<file path="config.mk">
export PLATFORM = ihp-sg13g2
export DESIGN_NAME = dadda_mac_pipe_flat
export DESIGN_NICKNAME = d
export VERILOG_FILES = /design/src/rtl/dadda_mac_pipe_if.sv /design/src/rtl/dadda_mac_pipe.sv /design/src/flat_wrapper.sv
export SDC_FILE = /design/constraint.sdc
export NUM_CORES = 1
export LEC_CHECK = 0
export BUFFER_PORTS_ARGS = -buffer_cell sg13g2_buf_2
export CAP_MARGIN = 15
export CORE_MARGIN = 20
export CORE_UTILIZATION = 52
export CTS_CLUSTER_SIZE = 8
export DETAILED_ROUTE_END_ITERATION = 6
export GPL_TIMING_DRIVEN = 0
export PLACE_DENSITY_LB_ADDON = 0.05
export SYNTH_ARGS = -nofsm -noshare
export SYNTH_HDL_FRONTEND = slang
export SYNTH_SLANG_ARGS = --single-unit
</file>
<file path="constraint.sdc">
create_clock -name clk -period 5.7 [get_ports clk]
set_input_delay 0.285 -clock clk [delete_from_list [all_inputs] [get_ports clk]]
set_output_delay 0.285 -clock clk [all_outputs]
set_load 0.05 [all_outputs]
</file>
<file path="src/rtl/dadda_mac_pipe_if.sv">
// Operand/result handshake bundle for dadda_mac_pipe.
// Latency: none, wires only.
// Backpressure: in_valid/in_ready on the operand side, out_valid/out_ready on the result side.
//
// Signals:
//   in_valid, in_ready   operand handshake
//   a, b                 WIDTH-bit multiplicand / multiplier
//   m                    2*WIDTH-bit external addend
//   acc_en, acc_clr      accumulator addend select / clear
//   out_valid, out_ready result handshake
//   res, acc             2*WIDTH+1-bit result and current accumulator
// Modports: slave = the datapath, master = the operand source / result consumer.
interface dadda_mac_pipe_if #(
    parameter int WIDTH = 8
);
    logic                 in_valid;
    logic                 in_ready;
    logic [WIDTH-1:0]     a;
    logic [WIDTH-1:0]     b;
    logic [2*WIDTH-1:0]   m;
    logic                 acc_en;
    logic                 acc_clr;
    logic                 out_valid;
    logic                 out_ready;
    logic [2*WIDTH:0]     res;
    logic [2*WIDTH:0]     acc;

    modport slave (
        input  in_valid, a, b, m, acc_en, acc_clr, out_ready,
        output in_ready, out_valid, res, acc
    );

    modport master (
        output in_valid, a, b, m, acc_en, acc_clr, out_ready,
        input  in_ready, out_valid, res, acc
    );
endinterface

</file>
<file path="src/rtl/dadda_mac_pipe.sv">
// Pipelined multiply-add: res = a*b + addend (m, running accumulator, or 0), mod 2^(2*WIDTH+1).
// Latency: STAGES cycles from acceptance to out_valid, one op per cycle when not stalled.
// Backpressure: global stall; every stage holds while out_valid && !out_ready, in_ready = advance.
//
// Ports:
//   clk    rising-edge clock
//   rst_n  asynchronous active-low reset; clears stage valids, res and acc
//   bus    dadda_mac_pipe_if.slave (operand/result handshake, res, acc)
// Build option: define DADDA_MAC_SIGNED_EN for two's complement a, b, m (m sign-extended);
// default build is fully unsigned with m zero-extended.
//
// Structure: stage 0 (combinational) builds the partial-product rows and compresses them
// with layers of 3:2 counters down to a carry-save sum/carry pair. Stages 1..STAGES-1 carry
// that pair forward; the final carry-propagate add with the selected addend happens on load
// of the output register (stage STAGES). With STAGES=1 everything lands in the one register.
module dadda_mac_pipe #(
    parameter int WIDTH  = 8,
    parameter int STAGES = 3
) (
    input  logic             clk,
    input  logic             rst_n,
    dadda_mac_pipe_if.slave  bus
);
    localparam int RW = 2*WIDTH + 1;
`ifdef DADDA_MAC_SIGNED_EN
    // Extra row carries the +1 of the negated sign row (Baugh-Wooley style two's complement).
    localparam int NR = WIDTH + 1;
`else
    localparam int NR = WIDTH;
`endif
    localparam int IW = $clog2(NR);

    typedef struct packed {
        logic          vld;
        logic          acc_en;
        logic          acc_clr;
        logic [RW-1:0] m_ext;
        logic [RW-1:0] sum;
        logic [RW-1:0] car;
    } stage_t;

    logic          advance;
    logic          out_xfer;
    logic          out_vld_q;
    logic          out_acc_q;
    logic [RW-1:0] res_q;
    logic [RW-1:0] acc_q;
    logic [RW-1:0] acc_src;
    logic [RW-1:0] addend;
    logic [RW-1:0] res_d;
    logic [RW-1:0] a_ext;
    logic [RW-1:0] pp [NR];
    stage_t        s0;
    stage_t        fin_in;

    assign advance  = !out_vld_q || bus.out_ready;
    assign out_xfer = out_vld_q && bus.out_ready;

    // ------------------------------------------------------------------
    // Partial products
    // ------------------------------------------------------------------
`ifdef DADDA_MAC_SIGNED_EN
    assign a_ext = {{(RW-WIDTH){bus.a[WIDTH-1]}}, bus.a};

    // b's MSB has weight -2^(WIDTH-1): that row is negated as ~row + 1, the +1 in its own row.
    always_comb begin : pp_gen
        for (int r = 0; r < NR; r++) pp[r] = '0;
        for (int i = 0; i < WIDTH-1; i++) begin
            pp[i] = bus.b[i] ? (a_ext << i) : '0;
        end
        pp[WIDTH-1] = bus.b[WIDTH-1] ? ~(a_ext << (WIDTH-1)) : '0;
        pp[WIDTH]   = RW'(bus.b[WIDTH-1]);
    end
`else
    assign a_ext = {{(RW-WIDTH){1'b0}}, bus.a};

    always_comb begin : pp_gen
        for (int r = 0; r < NR; r++) pp[r] = '0;
        for (int i = 0; i < WIDTH; i++) begin
            pp[i] = bus.b[i] ? (a_ext << i) : '0;
        end
    end
`endif

    // ------------------------------------------------------------------
    // Reduction tree: each layer groups rows in threes and replaces each
    // group by a 3:2 counter output (sum row, carry row shifted left);
    // leftover rows pass through. Layers repeat until two rows remain.
    // Bits carried beyond RW are dropped, which is the mod 2^RW wrap.
    // ------------------------------------------------------------------
    always_comb begin : csa_tree
        logic [RW-1:0] cur [NR];
        logic [RW-1:0] nxt [NR];
        int            n;
        int            m;

        for (int r = 0; r < NR; r++) begin
            cur[r] = pp[r];
            nxt[r] = '0;
        end
        n = NR;
        m = 0;

        for (int lvl = 0; lvl < NR; lvl++) begin
            if (n > 2) begin
                for (int r = 0; r < NR; r++) nxt[r] = '0;
                m = 0;
                for (int g = 0; g < NR/3; g++) begin
                    if (g < n/3) begin
                        nxt[IW'(m)]   = cur[3*g] ^ cur[3*g+1] ^ cur[3*g+2];
                        nxt[IW'(m+1)] = ((cur[3*g]   & cur[3*g+1]) |
                                         (cur[3*g]   & cur[3*g+2]) |
                                         (cur[3*g+1] & cur[3*g+2])) << 1;
                        m = m + 2;
                    end
                end
                for (int r = 0; r < NR; r++) begin
                    if (r >= 3*(n/3) && r < n) begin
                        nxt[IW'(m)] = cur[r];
                        m = m + 1;
                    end
                end
                for (int r = 0; r < NR; r++) cur[r] = nxt[r];
                n = m;
            end
        end

        s0         = '0;
        s0.vld     = bus.in_valid;
        s0.acc_en  = bus.acc_en;
        s0.acc_clr = bus.acc_clr;
`ifdef DADDA_MAC_SIGNED_EN
        s0.m_ext   = {bus.m[2*WIDTH-1], bus.m};
`else
        s0.m_ext   = {1'b0, bus.m};
`endif
        s0.sum     = cur[0];
        s0.car     = cur[1];
    end

    // ------------------------------------------------------------------
    // Carry-save pipeline stages 1..STAGES-1 (global stall on !advance)
    // ------------------------------------------------------------------
    generate
        if (STAGES == 1) begin : g_single
            assign fin_in = s0;
        end else begin : g_multi
            stage_t pipe_q [1:STAGES-1];

            always_ff @(posedge clk or negedge rst_n) begin
                if (!rst_n) begin
                    for (int i = 1; i < STAGES; i++) pipe_q[i] <= '0;
                end else if (advance) begin
                    pipe_q[1] <= s0;
                    for (int i = 2; i < STAGES; i++) pipe_q[i] <= pipe_q[i-1];
                end
            end

            assign fin_in = pipe_q[STAGES-1];
        end
    endgenerate

    // ------------------------------------------------------------------
    // Final add into the output register
    // ------------------------------------------------------------------
    // When the op leaving this cycle writes the accumulator, the op loading
    // behind it must see that new value, not the stale acc_q.
    assign acc_src = (out_xfer && out_acc_q) ? res_q : acc_q;

    always_comb begin
        addend = fin_in.m_ext;
        if (fin_in.acc_en) begin
            addend = fin_in.acc_clr ? '0 : acc_src;
        end
    end

    assign res_d = fin_in.sum + fin_in.car + addend;

    always_ff @(posedge clk or negedge rst_n) begin
        if (!rst_n) begin
            out_vld_q <= 1'b0;
            out_acc_q <= 1'b0;
            res_q     <= '0;
            acc_q     <= '0;
        end else begin
            if (advance) begin
                out_vld_q <= fin_in.vld;
                // res only changes when a real op lands, so it holds the last result across bubbles.
                if (fin_in.vld) begin
                    res_q     <= res_d;
                    out_acc_q <= fin_in.acc_en;
                end
            end
            if (out_xfer && out_acc_q) begin
                acc_q <= res_q;
            end
        end
    end

    assign bus.in_ready  = advance;
    assign bus.out_valid = out_vld_q;
    assign bus.res       = res_q;
    assign bus.acc       = acc_q;
endmodule
</file>
<file path="src/flat_wrapper.sv">
// flat-port wrapper written by rule: the top's interface ports become plain ports
module dadda_mac_pipe_flat 
#(
    parameter int WIDTH  = 8,
    parameter int STAGES = 3
)
  (clk, rst_n, bus_in_valid, bus_a, bus_b, bus_m, bus_acc_en, bus_acc_clr, bus_out_ready, bus_in_ready, bus_out_valid, bus_res, bus_acc);
  dadda_mac_pipe_if #(.WIDTH(WIDTH)) bus_i ();
  input  logic clk;
  input  logic rst_n;
  input wire logic [$bits(bus_i.in_valid)-1:0] bus_in_valid;
  input wire logic [$bits(bus_i.a)-1:0] bus_a;
  input wire logic [$bits(bus_i.b)-1:0] bus_b;
  input wire logic [$bits(bus_i.m)-1:0] bus_m;
  input wire logic [$bits(bus_i.acc_en)-1:0] bus_acc_en;
  input wire logic [$bits(bus_i.acc_clr)-1:0] bus_acc_clr;
  input wire logic [$bits(bus_i.out_ready)-1:0] bus_out_ready;
  output wire logic [$bits(bus_i.in_ready)-1:0] bus_in_ready;
  output wire logic [$bits(bus_i.out_valid)-1:0] bus_out_valid;
  output wire logic [$bits(bus_i.res)-1:0] bus_res;
  output wire logic [$bits(bus_i.acc)-1:0] bus_acc;
  assign bus_i.in_valid = bus_in_valid;
  assign bus_i.a = bus_a;
  assign bus_i.b = bus_b;
  assign bus_i.m = bus_m;
  assign bus_i.acc_en = bus_acc_en;
  assign bus_i.acc_clr = bus_acc_clr;
  assign bus_i.out_ready = bus_out_ready;
  assign bus_in_ready = bus_i.in_ready;
  assign bus_out_valid = bus_i.out_valid;
  assign bus_res = bus_i.res;
  assign bus_acc = bus_i.acc;
  dadda_mac_pipe #(.WIDTH(WIDTH), .STAGES(STAGES)) u_core (.clk(clk), .rst_n(rst_n), .bus(bus_i));
endmodule
</file>
==> results list, run 1 <==
- The flow ran to the end, but the final reports show violations.
- The final reports fail on max-fanout violations.
- Commonest non-fill, non-tap cell in the layout: nand2_1
- Crit path capture type: register
- Setup violations remaining at the end of the flow were counted as 0.
- Area of placed instances: 14,350 um2
- Along the worst path, the maximum fanout reaches 8.
- Total congestion overflow after global routing: 0
- Final standard cell area without fillers: 15,900 um2
* Net Switching: 1.253 mW
- For this run, the top clock speed supported by timing is ~340 MHz.
* Dominant cells by area after synthesis: dfrbpq_1, mux2_1, nand2_1, xnor2_1, o21ai_1
- Pins over their fanout limit: 1
* Required time at the worst-slack endpoint: 5950 ps
* Cell area power density: 260.2 nW/um2
- The number of nets handed over by synthesis was 869.
- The critical path ends at u_core.bus.res[14]$_DFFE_PN0P_.
- The final number of max-transition violations is 0.
* Final hold violation count: 0
- Worst reg2reg endpoint: u_core.bus.res[14]$_DFFE_PN0P_
- Counting the buffers created by CTS gives 49.
- The synthesized netlist occupies a cell area of 13,360 um2.
- Antenna cells: 0
- After clock tree synthesis, the clock-pin slew on the worst setup and hold paths is ~20 ps.
* Origin of the critical flop-to-flop path: u_core.fin_in[52]$_DFFE_PN0P_
- Number of port buffers: 63
- Cell family contributing the most delay on the critical path: buffers and inverters
- The internal power of the cells totals 2.885 mW.
- Worst slew slack as a fraction of its limit: 0.8554
- CTS built an H-tree with a depth of 5.
- Detailed placement finished with a half-perimeter wire length of 21.33 mm.
- For the worst-skew pair, the clock arrives at the later sink with an insertion delay of 360 ps.
- The share of total power dissipated in sequential elements is 0.393.
* Standby leakage power: 669.3 nW
* Maximum buffer depth of the clock tree: 3
- Proportion of layout cells with a drive suffix above 1: 0.1308
* Syn Inst Count: 831
- Unrepaired setup endpoints after global routing: no
- Worst VDD drop: 13.85 mV
- Via total after detailed routing: 6,379
* Overall die height: 200.3 um
- Worst slack at placement: about 2700 ps
- Die Area: about 40,000 um2
- Clock tree root driver cell: buf_8
- Placed Cells incl. Taps: 952
- Of the total power, the share spent switching nets is 0.3027.
- PnR worst setup slack: ~2700 ps
* Part of the power in the clock network: 0.281
- The number of cells on the worst reg-to-reg path is 18.
- After synthesis, the netlist uses 34 different library cells.
- Most common cell type on the critical path: buf_4
- The most critical setup path has its startpoint at u_core.fin_in[52]$_DFFE_PN0P_.
- Length of routed wiring on Metal2: 13.78 mm
- Metal3 routed wirelength: 11.84 mm
- The congestion estimate from routability-driven global placement came to 0.5325.
- In this run the number of cells on the critical path is 18.
- Overall power consumption: a little over 4 mW
- Filler cells: 1,231
* Final-stage net count: 1,041
* Hold buffers post-CTS: 0
- Proportion of synthesized chip area in sequential cells: 0.4400
- From synthesis to final layout, the design area changed by 19.01%.
* Count of max-cap constraint violations: 0
* Antenna violation net count after detailed routing: 0
* GR Util All Layers: 0.09153
- Clk sinks: 120
- # resized after CTS: 0
- Core occupancy in the finished layout: 0.6419
* Setup fix buffers added after clock tree synthesis: 0
- The first detailed-routing pass took 5 iterations.
- Clock tree from TritonCTS: built
* Post-synthesis sequential element count: 120
* Ratio of routed vias to standard cells: 6.322
* Top-Level Pins: 74
- Number of rows in the core area: approximately 40
- Syn avg cell area: 16.08 um2
* Top routing layer used: Metal5
- Adding up every negative setup slack in the final design gives 0 ps.
- Launch point of the worst hold path: bus_m[3]
- Excluding fillers, the count of instances in the completed layout stands at 1,009.
* Maximum number of pins on one net before global-route repair: 17
- Number of design rule violations left after detail routing: 0
- Die width: 200.3 um
- Least-Margin Pin Slew: between 300 and 400 ps
- Worst EP arrival: 3200 ps
- Core ar.: around 25,000 um2
* Number of global-route vias before repair: about 6,400
- The critical path goes through buf_4, buf_1, buf_4, buf_1, nor2b_1, a21o_2, xnor2_1, or2_1, nand4_1, buf_4, a221oi_1, a221oi_1, o21ai_1, buf_4, nor3_2, nor4_2, mux2_1, nand3_1.
* Minimum period implied by the final worst setup slack: 2954 ps
* Starting Density: 0.5394
* Amount of wire on Metal4 after detailed routing: 1.464 mm
- Summed over all layers, the routed wires come to 27.09 mm.
- Min-Delay Path Class: input port to register
- For this run, the number of Yosys warnings is 1.
* Top library cells by usage in the layout, fill and taps aside: nand2_1, dfrbpq_1, buf_1
- In the synthesized netlist the dominant register cell turns out to be dfrbpq_1.
- The first global-routing pass estimated approximately 42 mm of wire.
- Drt first-iter violations: 364
* Classification of the worst setup path: register to register
* FF-to-FF setup slack: 2750 ps
- On the worst path, the slowest cell contributes a delay of between 300 and 400 ps.
* Average wire length per cell after detail routing: 26.85 um
* Cell taking the most area after synthesis: dfrbpq_1
* Antenna violations before repair: 0
- Largest clock skew in the final design: 4.184 ps
- Number of buffers and inverters on the critical path: 6
- Final period utilization: 0.5182
- STA classifies the critical path startpoint as a register.
* Portion of synthesized cell area occupied by the leading cell type: 0.4400
* Combinational Power Share: 0.326
- Hold WS: around 110 ps
- Slowest library cell on the worst path: a221oi_1
* Number of well-tap cells placed: 0
## state kept, by name, indices dropped and copies added (netlist names)
name                   count
u_core.bus.acc            17
u_core.bus.out_valid       1
u_core.bus.res            17
u_core.fin_in             42
u_core.g_multi.pipe_q     42
u_core.out_acc_q           1
## synth_stat cells, types with 3 or more instances
master    number
buf_2          3
and2_1        11
a21oi_1       40
nand3_1       14
dfrbpq_1     120
or2_1          7
buf_1         46
buf_4          6
nor3_1         8
a22oi_1        9
mux2_2         3
a221oi_1       9
nand2_1      136
nand3b_1      10
or3_1          4
nand2b_1      12
o21ai_1       96
a21o_1        16
nand4_1       11
nor2b_1       15
nor2_1        43
xor2_1        34
inv_1         24
xnor2_1       68
nor4_1         3
mux2_1        67
and3_1         7
## logic make-up after synthesis
family                 count (synthesis)  synth area share
AND/OR/NAND/NOR                      286            0.1801
XOR/XNOR                             102            0.1108
flip-flops                           120            0.4400
multiplexers                          70           0.09547
buffers and inverters                 81           0.04685
AO/OA/AOI/OAI                        172            0.1268
## power by group through the flow
stage	sequential (mW)	combinational, mW	clock [mW]
final	1.62	1.35	1.16
after global routing	1.65	1.47	1.21
after CTS	1.63	1.35	1.17
after detailed placement	1.63	1.34	0
after global placement	1.63	1.28	0
after floorplan	1.76	0.856	0
## how the worst min path moves through the flow
stage                                                   endpoint  cells after the start
after floorplan                    u_core.fin_in[35]$_DFFE_PN0P_                      2
after global placement             u_core.fin_in[27]$_DFFE_PN0P_                      2
after detailed placement           u_core.fin_in[21]$_DFFE_PN0P_                      2
after CTS                 u_core.g_multi.pipe_q[102]$_DFFE_PN0P_                      2
after global routing      u_core.g_multi.pipe_q[100]$_DFFE_PN0P_                      2
final                      u_core.g_multi.pipe_q[91]$_DFFE_PN0P_                      2
## metal layers
layer   vias up  global-route usage
Metal5        -                   0
Metal4        2            0.006237
Metal3      203              0.1417
Metal2     2904              0.2283
Metal1     3270                   -
## cell type report
type / count / area [um2] / area share
multi-input combinational: 630 / 6857 / 0.4312
sequential: 120 / 5879 / 0.3697
clock buffer: 49 / 1504 / 0.09459
timing repair buffer: 121 / 992.5 / 0.06241
buffer: 57 / 495.3 / 0.03115
inverter: 24 / 130.6 / 0.008215
clock inverter: 8 / 43.55 / 0.002738
Note: power is estimated with default switching activity, not from simulation.
==> run 2, diff against run 1 <==
clock period = 2.4 ns   (was 5.7 ns; I/O delays follow)
==> run 2 against run 1 <==
The flow finishes with violations (max-fanout violations, negative setup slack). Critical path type unchanged. Clock skew grew 2.4 ps. Critical endpoint is now u_core.bus.res[9]$_DFFE_PN0P_. Sequential power grew 140%. Die area is the same. Sequential cell count is the same. Sequential share of layout area shrank 2.1 points. Utilization grew 4.0 points.
==> results list, run 2 (same netlist as run 1, synthesis figures left out) <==
- Placed Cells incl. Taps: 952
- Starting Density: 0.5394
- For this block, the routed nets add up to 28.83 mm of wire.
- Die width: 200.3 um
* Minimum period implied by the final worst setup slack: 2541 ps
* Classification of the worst setup path: register to register
* Average wire length per cell after detail routing: 26.54 um
- The longest clock path from root to sink contains 3 buffers.
- Standby leakage power: ~630 nW
- Across every metal layer, demand over resource in global routing totals 0.09604.
- Across the run, the number of max-cap violations was 0.
* Proportion of layout cells with a drive suffix above 1: 0.1575
- Setup repair after global routing could not meet its margin everywhere.
- For this run, design rule violations remaining after detail routing come to 0.
- After filler insertion, the fill cell instance count of the layout stands at 1,147.
- Static timing analysis puts the maximum clock frequency at 393.5 MHz.
- Core occupancy in the finished layout: 0.6818
- Maximum number of pins on one net before global-route repair: 17
* Summed negative setup slack over all endpoints: -471.7 ps
* Final-stage net count: 1,117
- Drt first-iter violations: 469
- Clock tree synthesis found a total of 120 sinks.
- Max-slew violation count: 0
- Power spread over the standard cell area amounts to 606.6 nW/um2.
* Number of global-route vias before repair: 6,873
* Worst VDD drop: ~25 mV
- The first global-routing pass estimated 44.50 mm of wire.
- Between clock sinks in the finished design, the worst skew comes to approximately 6.6 ps.
- Status: finished with violations
* Min-Delay Path Class: input port to register
- TritonCTS built the clock tree.
- Clock tree root driver cell: buf_8
- Final period utilization: 1.059
* Clock transition time at the flip-flop clock pins of the worst setup and hold paths: 20 ps
* Number of rows in the core area: 41
- Commonest non-fill, non-tap cell in the layout: buf_1
- Number of cells traversed by the worst hold path: 4
* Worst-skew pair later-pin latency: about 360 ps
- Clock tree synthesis inserted a total of 49 buffers.
- The max-fanout violation count came to 1.
* Number of cells on the worst reg-to-reg path: 21
- The number of antenna diodes in the final layout is 0.
- Number of failing setup endpoints in the final timing report: 5
* Total congestion overflow after global routing: 0
- DP Wirelength: 21.45 mm
- Crit path capture type: register
- Required time at the worst-slack endpoint: 2630 ps
* Largest fanout on the critical path: 4
- Weighted congestion at the end of routability-driven global placement: 0.5361
* Die Area: 40,120 um2
- Via total after detailed routing: between 6,000 and 7,000
* Element type at the critical path start: register
- Once routing completed, OpenROAD measured the worst setup slack at -141.1 ps.
* Overall power consumption: ~10 mW
- Leaving out fill and tap cells, the most frequent cells in the layout are buf_1, nand2_1, dfrbpq_1.
- Number of well-tap cells placed: 0
- Pre-antenna DRT Iters: 4
* Top-Level Pins: 74
- The count of cells in the finished layout, fillers not included, comes to about 1,100.
- Ratio of routed vias to standard cells: 6.231
- Antenna violation net count after detailed routing: 0
- Worst EP arrival: 2780 ps
- Across all hold checks on the routed design, the worst slack comes to 57.64 ps.
- Violated checks: max-fanout violations, negative setup slack
* Antenna violations before repair: 0
- Overall die height: 200.3 um
* Final hold violation count: 0
- The H-tree was split into 5 levels.
- The core region is 24,770 um2.
- Number of port buffers: 63
- Worst slew slack as a fraction of its limit: 0.8744
* Least-Margin Pin Slew: roughly 310 ps
* Synthesis-to-layout area growth: 26.40%
run 2: critical path, stage by stage, from the launching register on:
cell and delay [ps]:
dfrbpq_2 190, and3_1 150, buf_8 100, mux2_2 200
a21o_2 150, xnor2_1 130, buf_1 100, o21ai_1 150
buf_1 110, buf_1 70, buf_1 70, buf_1 60
buf_1 60, buf_1 60, and2_1 110, a21oi_1 130
o21ai_1 160, nand3_1 120, nand3_1 60, a21oi_1 50
xor2_1 120, o21ai_1 80
run 2: worst paths after layout:
kind,from,to,slack (ps)
max in group asynchronous,rst_n,u_core.g_multi.pipe_q[105]$_DFFE_PN0P_,1580
min in group asynchronous,rst_n,u_core.g_multi.pipe_q[94]$_DFFE_PN0P_,220
worst max register to register,u_core.bus.out_valid$_DFFE_PN0P_,u_core.bus.res[9]$_DFFE_PN0P_,-140
worst min-delay path,bus_a[7],u_core.g_multi.pipe_q[67]$_DFFE_PN0P_,60
worst max-delay path,u_core.bus.out_valid$_DFFE_PN0P_,u_core.bus.res[9]$_DFFE_PN0P_,-140
worst min register to register,u_core.g_multi.pipe_q[75]$_DFFE_PN0P_,u_core.fin_in[21]$_DFFE_PN0P_,280
run 2: area by class of cell:
class                   count  area [um2]  area share
repair buffers            199        1845      0.1093
flip-flops and latches    120        5884      0.3484
clock buffers              50        1511     0.08949
clock inverters             8       43.55    0.002578
plain buffers              55       506.2     0.02997
inverters                  24       130.6    0.007735
multi-input cells         630        6967      0.4125
run 2: per-layer routing:
layer | wire length [um] | GRT usage | up-vias
Metal3 | 12450 | 0.1476 | 257
Metal4 | 1724 | 0.009912 | 6
Metal2 | 14600 | 0.2376 | 3094
Metal1 | - | - | 3410
Metal5 | 48 | 0 | -
run 2: stage by stage:
stage	cell area, um2	worst slack, ps
after global placement	13930	-189.9
final	16890	-141.1
after CTS	16730	-48.99
after floorplan	13360	1.493
after detailed placement	14360	-563.1
after global routing	16890	-265.9
run 2: timing repair:
| item | CTS | global route |
|---|---|---|
| endpoints found under the setup margin | 8 | 11 |
| hold endpoints to repair | 19 | 0 |
| gates resized for setup | 30 | 17 |
| hold buffers | 19 | 0 |
| setup buffers | 47 | 16 |
| pin swaps | 29 | 28 |
run 2: where the power goes:
part	switching, mW	internal (mW)
clock	0.789	1.99
combinational	2.07	1.54
sequential	0.286	3.58
total	3.14	7.10
==> run 3, diff against run 2 <==
CORE_UTILIZATION = 51   (was 52)
==> run 3 against run 2 <==
The flow still finishes with violations (max-fanout violations, negative setup slack). Register-to-register slack gained 30 ps. Wire length grew 1.6%. Clock power is essentially flat. Combinational power shrank 2%. Total power shrank 0.32%. First-iteration DRC count shrank 14%. Setup slack gained 30 ps. Cell area shrank 1.4%. Count of clock-buffer cells in the layout is the same. Largest power group unchanged.
==> results list, run 3 (same netlist as run 1, synthesis figures left out) <==
* Number of port buffers: 63
- Largest clock skew in the final design: between 7 and 8 ps
* Maximum buffer depth of the clock tree: 3
* Violated checks: max-fanout violations, negative setup slack
* Cell area power density: 613.1 nW/um2
* Commonest non-fill, non-tap cell in the layout: nand2_1
* Worst-skew pair later-pin latency: between 300 and 400 ps
- Number of well-tap cells placed: 0
* CTS Buf Count: 49
- Crit path capture type: register
- The routed layout has 6,684 vias.
- After filler insertion, the fill cell instance count of the layout stands at 1,255.
- Setup repair after global routing could not meet its margin everywhere.
* Cell family contributing the most delay on the critical path: compound AO/OA/AOI/OAI gates
- In the layout the commonest cells are nand2_1, buf_1, dfrbpq_1.
- Total area of sequential cells: 5884 um2
- In the post-route analysis, the smallest setup slack over all paths is -110.7 ps.
* Worst VDD drop: 10.95 mV
* Number of rows in the core area: between 40 and 50
* Antenna violation net count after detailed routing: 0
* Hold WS: 43.12 ps
* Worst EP arrival: 2760 ps
- Clk sinks: 120
- In the final layout, the share of cells above drive strength 1 is 0.1558.
- Dividing the final minimum period by the clock period gives 1.046.
- After global routing the overflow that remains totals 0.
- The min-delay analysis places its worst path in the category input port to register.
- Largest incremental delay on the critical path: 200 ps
- In this run the static leakage power is 690.1 nW.
- Timing would allow up to around 400 MHz.
- In the routed layout, each cell is associated on average with a via count of roughly 6.3.
- Overall die height: 201.9 um
* Worst slew slack as a fraction of its limit: 0.8667
- The pre-antenna-repair detailed-routing pass consisted of 5 iterations.
- Walking the worst path, the cells encountered are and3_1, buf_8, mux2_2, a22oi_1, a221oi_1, o21ai_1, and3_1, a21oi_1, nor4_2, o21ai_1, buf_4, and3_1, nor4_2, mux2_1, nand3_1.
* Core ar.: approximately 26,000 um2
* Pins over their fanout limit: 1
- Max-cap violations in this run came to 0.
- The first global-routing pass estimated about 45 mm of wire.
* Clock tree from TritonCTS: built
- The number of hold-slack violations in the final timing report is 0.
* Clock tree root driver cell: buf_8
- Number of buffers and inverters on the critical path: 2
- The worst path in the final design needs a cycle of 2511 ps, including I/O delays and setup.
- Element type at the critical path start: register
* Antenna cells: 0
* Clock transition time at the flip-flop clock pins of the worst setup and hold paths: 20 ps
- DP Wirelength: 22.04 mm
- Dividing the detail-routed wire length by the instance count gives 27.65 um.
- Before CTS, the worst setup slack after placement is -492.2 ps.
- For this configuration, the core starts out at a cell density of 0.5218.
* Die Area: 40,750 um2
* Number of failing setup endpoints in the final timing report: 3
- Drt first-iter violations: between 400 and 500
- Of all nets on the critical path, the largest fanout is 8.
* Required time at the worst-slack endpoint: 2650 ps
- The via count of the first global-routing pass was 6,798.
* Final-stage net count: ~1,100
- For the pin with the worst max-slew slack, the measured transition is 334.2 ps.
* Slowest library cell on the worst path: nor4_2
- Synthesis-to-layout area growth: 24.65%
- The final number of max-transition violations is 0.
* Most common cell type on the critical path: and3_1
- Status: finished with violations
* GR Util All Layers: 0.09496
* Weighted congestion at the end of routability-driven global placement: 0.5302
- Number of design rule violations left after detail routing: 0
- Top-Level Pins: 74
* Die width: 201.9 um
- Routed WL: a little under 30 mm
- The worst setup path is of the register to register kind.
- The H-tree generated during clock tree synthesis spans 5 levels.
- Maximum number of pins on one net before global-route repair: 17
- The multi-input combinational cells in the finished layout cover a total of 6924 um2.
- Antenna violations before repair: 0
==> run 3: cell count changes in the layout (fill, tap and decap cells not counted), moves of 2 or more <==
cell     previous run  this run
buf_2              75        78
mux2_1             64        66
nor2b_1            13        15
a21oi_1            33        37
nor2b_2             2         0
a21oi_2             8         4
mux2_2              6         4
buf_1             147       117
==> run 3: per-layer routing <==
| metal | GRT usage | wire length [um] | vias to the layer above |
|---|---|---|---|
| Metal1 | - | - | 3363 |
| Metal3 | 0.1468 | 12580 | 206 |
| Metal4 | 0.006025 | 1287 | 2 |
| Metal2 | 0.2379 | 15420 | 3113 |
| Metal5 | 0 | 0 | - |
==> run 3: worst paths after layout <==
| kind | cells past startpoint | endpoint | startpoint | slack (ps) |
|---|---|---|---|---|
| setup / recovery | 15 | u_core.bus.res[14]$_DFFE_PN0P_ | u_core.out_acc_q$_DFFE_PN0P_ | -110 |
| hold / removal | 4 | u_core.g_multi.pipe_q[71]$_DFFE_PN0P_ | bus_a[0] | 40 |
| setup reg to reg | 15 | u_core.bus.res[14]$_DFFE_PN0P_ | u_core.out_acc_q$_DFFE_PN0P_ | -110 |
| hold reg to reg | 2 | u_core.g_multi.pipe_q[75]$_DFFE_PN0P_ | u_core.g_multi.pipe_q[75]$_DFFE_PN0P_ | 280 |
| max in group asynchronous | 6 | u_core.bus.acc[1]$_DFF_PN0_ | rst_n | 1420 |
| min in group asynchronous | 3 | u_core.fin_in[25]$_DFFE_PN0P_ | rst_n | 250 |
==> run 3: worst reg2reg max path, stage delays in order, from the launching register on <==
cell      delay [ps]
dfrbpq_2         180
and3_1           130
buf_8             90
mux2_2           180
a22oi_1          190
a221oi_1         180
o21ai_1          170
and3_1           190
a21oi_1          180
nor4_2           200
o21ai_1          110
buf_4            110
and3_1            90
nor4_2           150
mux2_1           190
nand3_1           40
==> run 3: what timing repair did <==
item,CTS,global route
pin swaps,21,23
endpoints found under the hold margin,19,0
setup buffers,25,14
hold buffers,19,0
resized for setup,30,9
setup endpoints to repair,8,8
==> run 3: area by class of cell <==
| type | count | area share |
|---|---|---|
| plain buffers | 55 | 0.03050 |
| clock buffers | 50 | 0.09075 |
| clock inverters | 8 | 0.002615 |
| inverters | 24 | 0.007844 |
| multi-input cells | 630 | 0.4157 |
| flip-flops and latches | 120 | 0.3533 |
| repair buffers | 172 | 0.09925 |
==> run 3: power breakdown <==
| group | switching, mW | internal [mW] |
|---|---|---|
| Sequential | 0.293 | 3.58 |
| Combinational | 2.04 | 1.51 |
| Clock | 0.801 | 1.99 |
==> run 3: per-stage QoR <==
| step | std cells | TNS, ps | power [mW] | area, um2 | util |
|---|---|---|---|---|---|
| detailed placement | 951 | -2340 | 7.067 | 14350 | 0.5604 |
| CTS | 1050 | -181.1 | 10.10 | 16540 | 0.6461 |
| global route | 1059 | -963.1 | 10.68 | 16650 | 0.6504 |
| finish | 1059 | -278.3 | 10.21 | 16650 | 0.6504 |
| floorplan | 831 | 0 | 6.215 | 13360 | - |
| global placement | 894 | -501.2 | 6.900 | 13930 | 0.5442 |
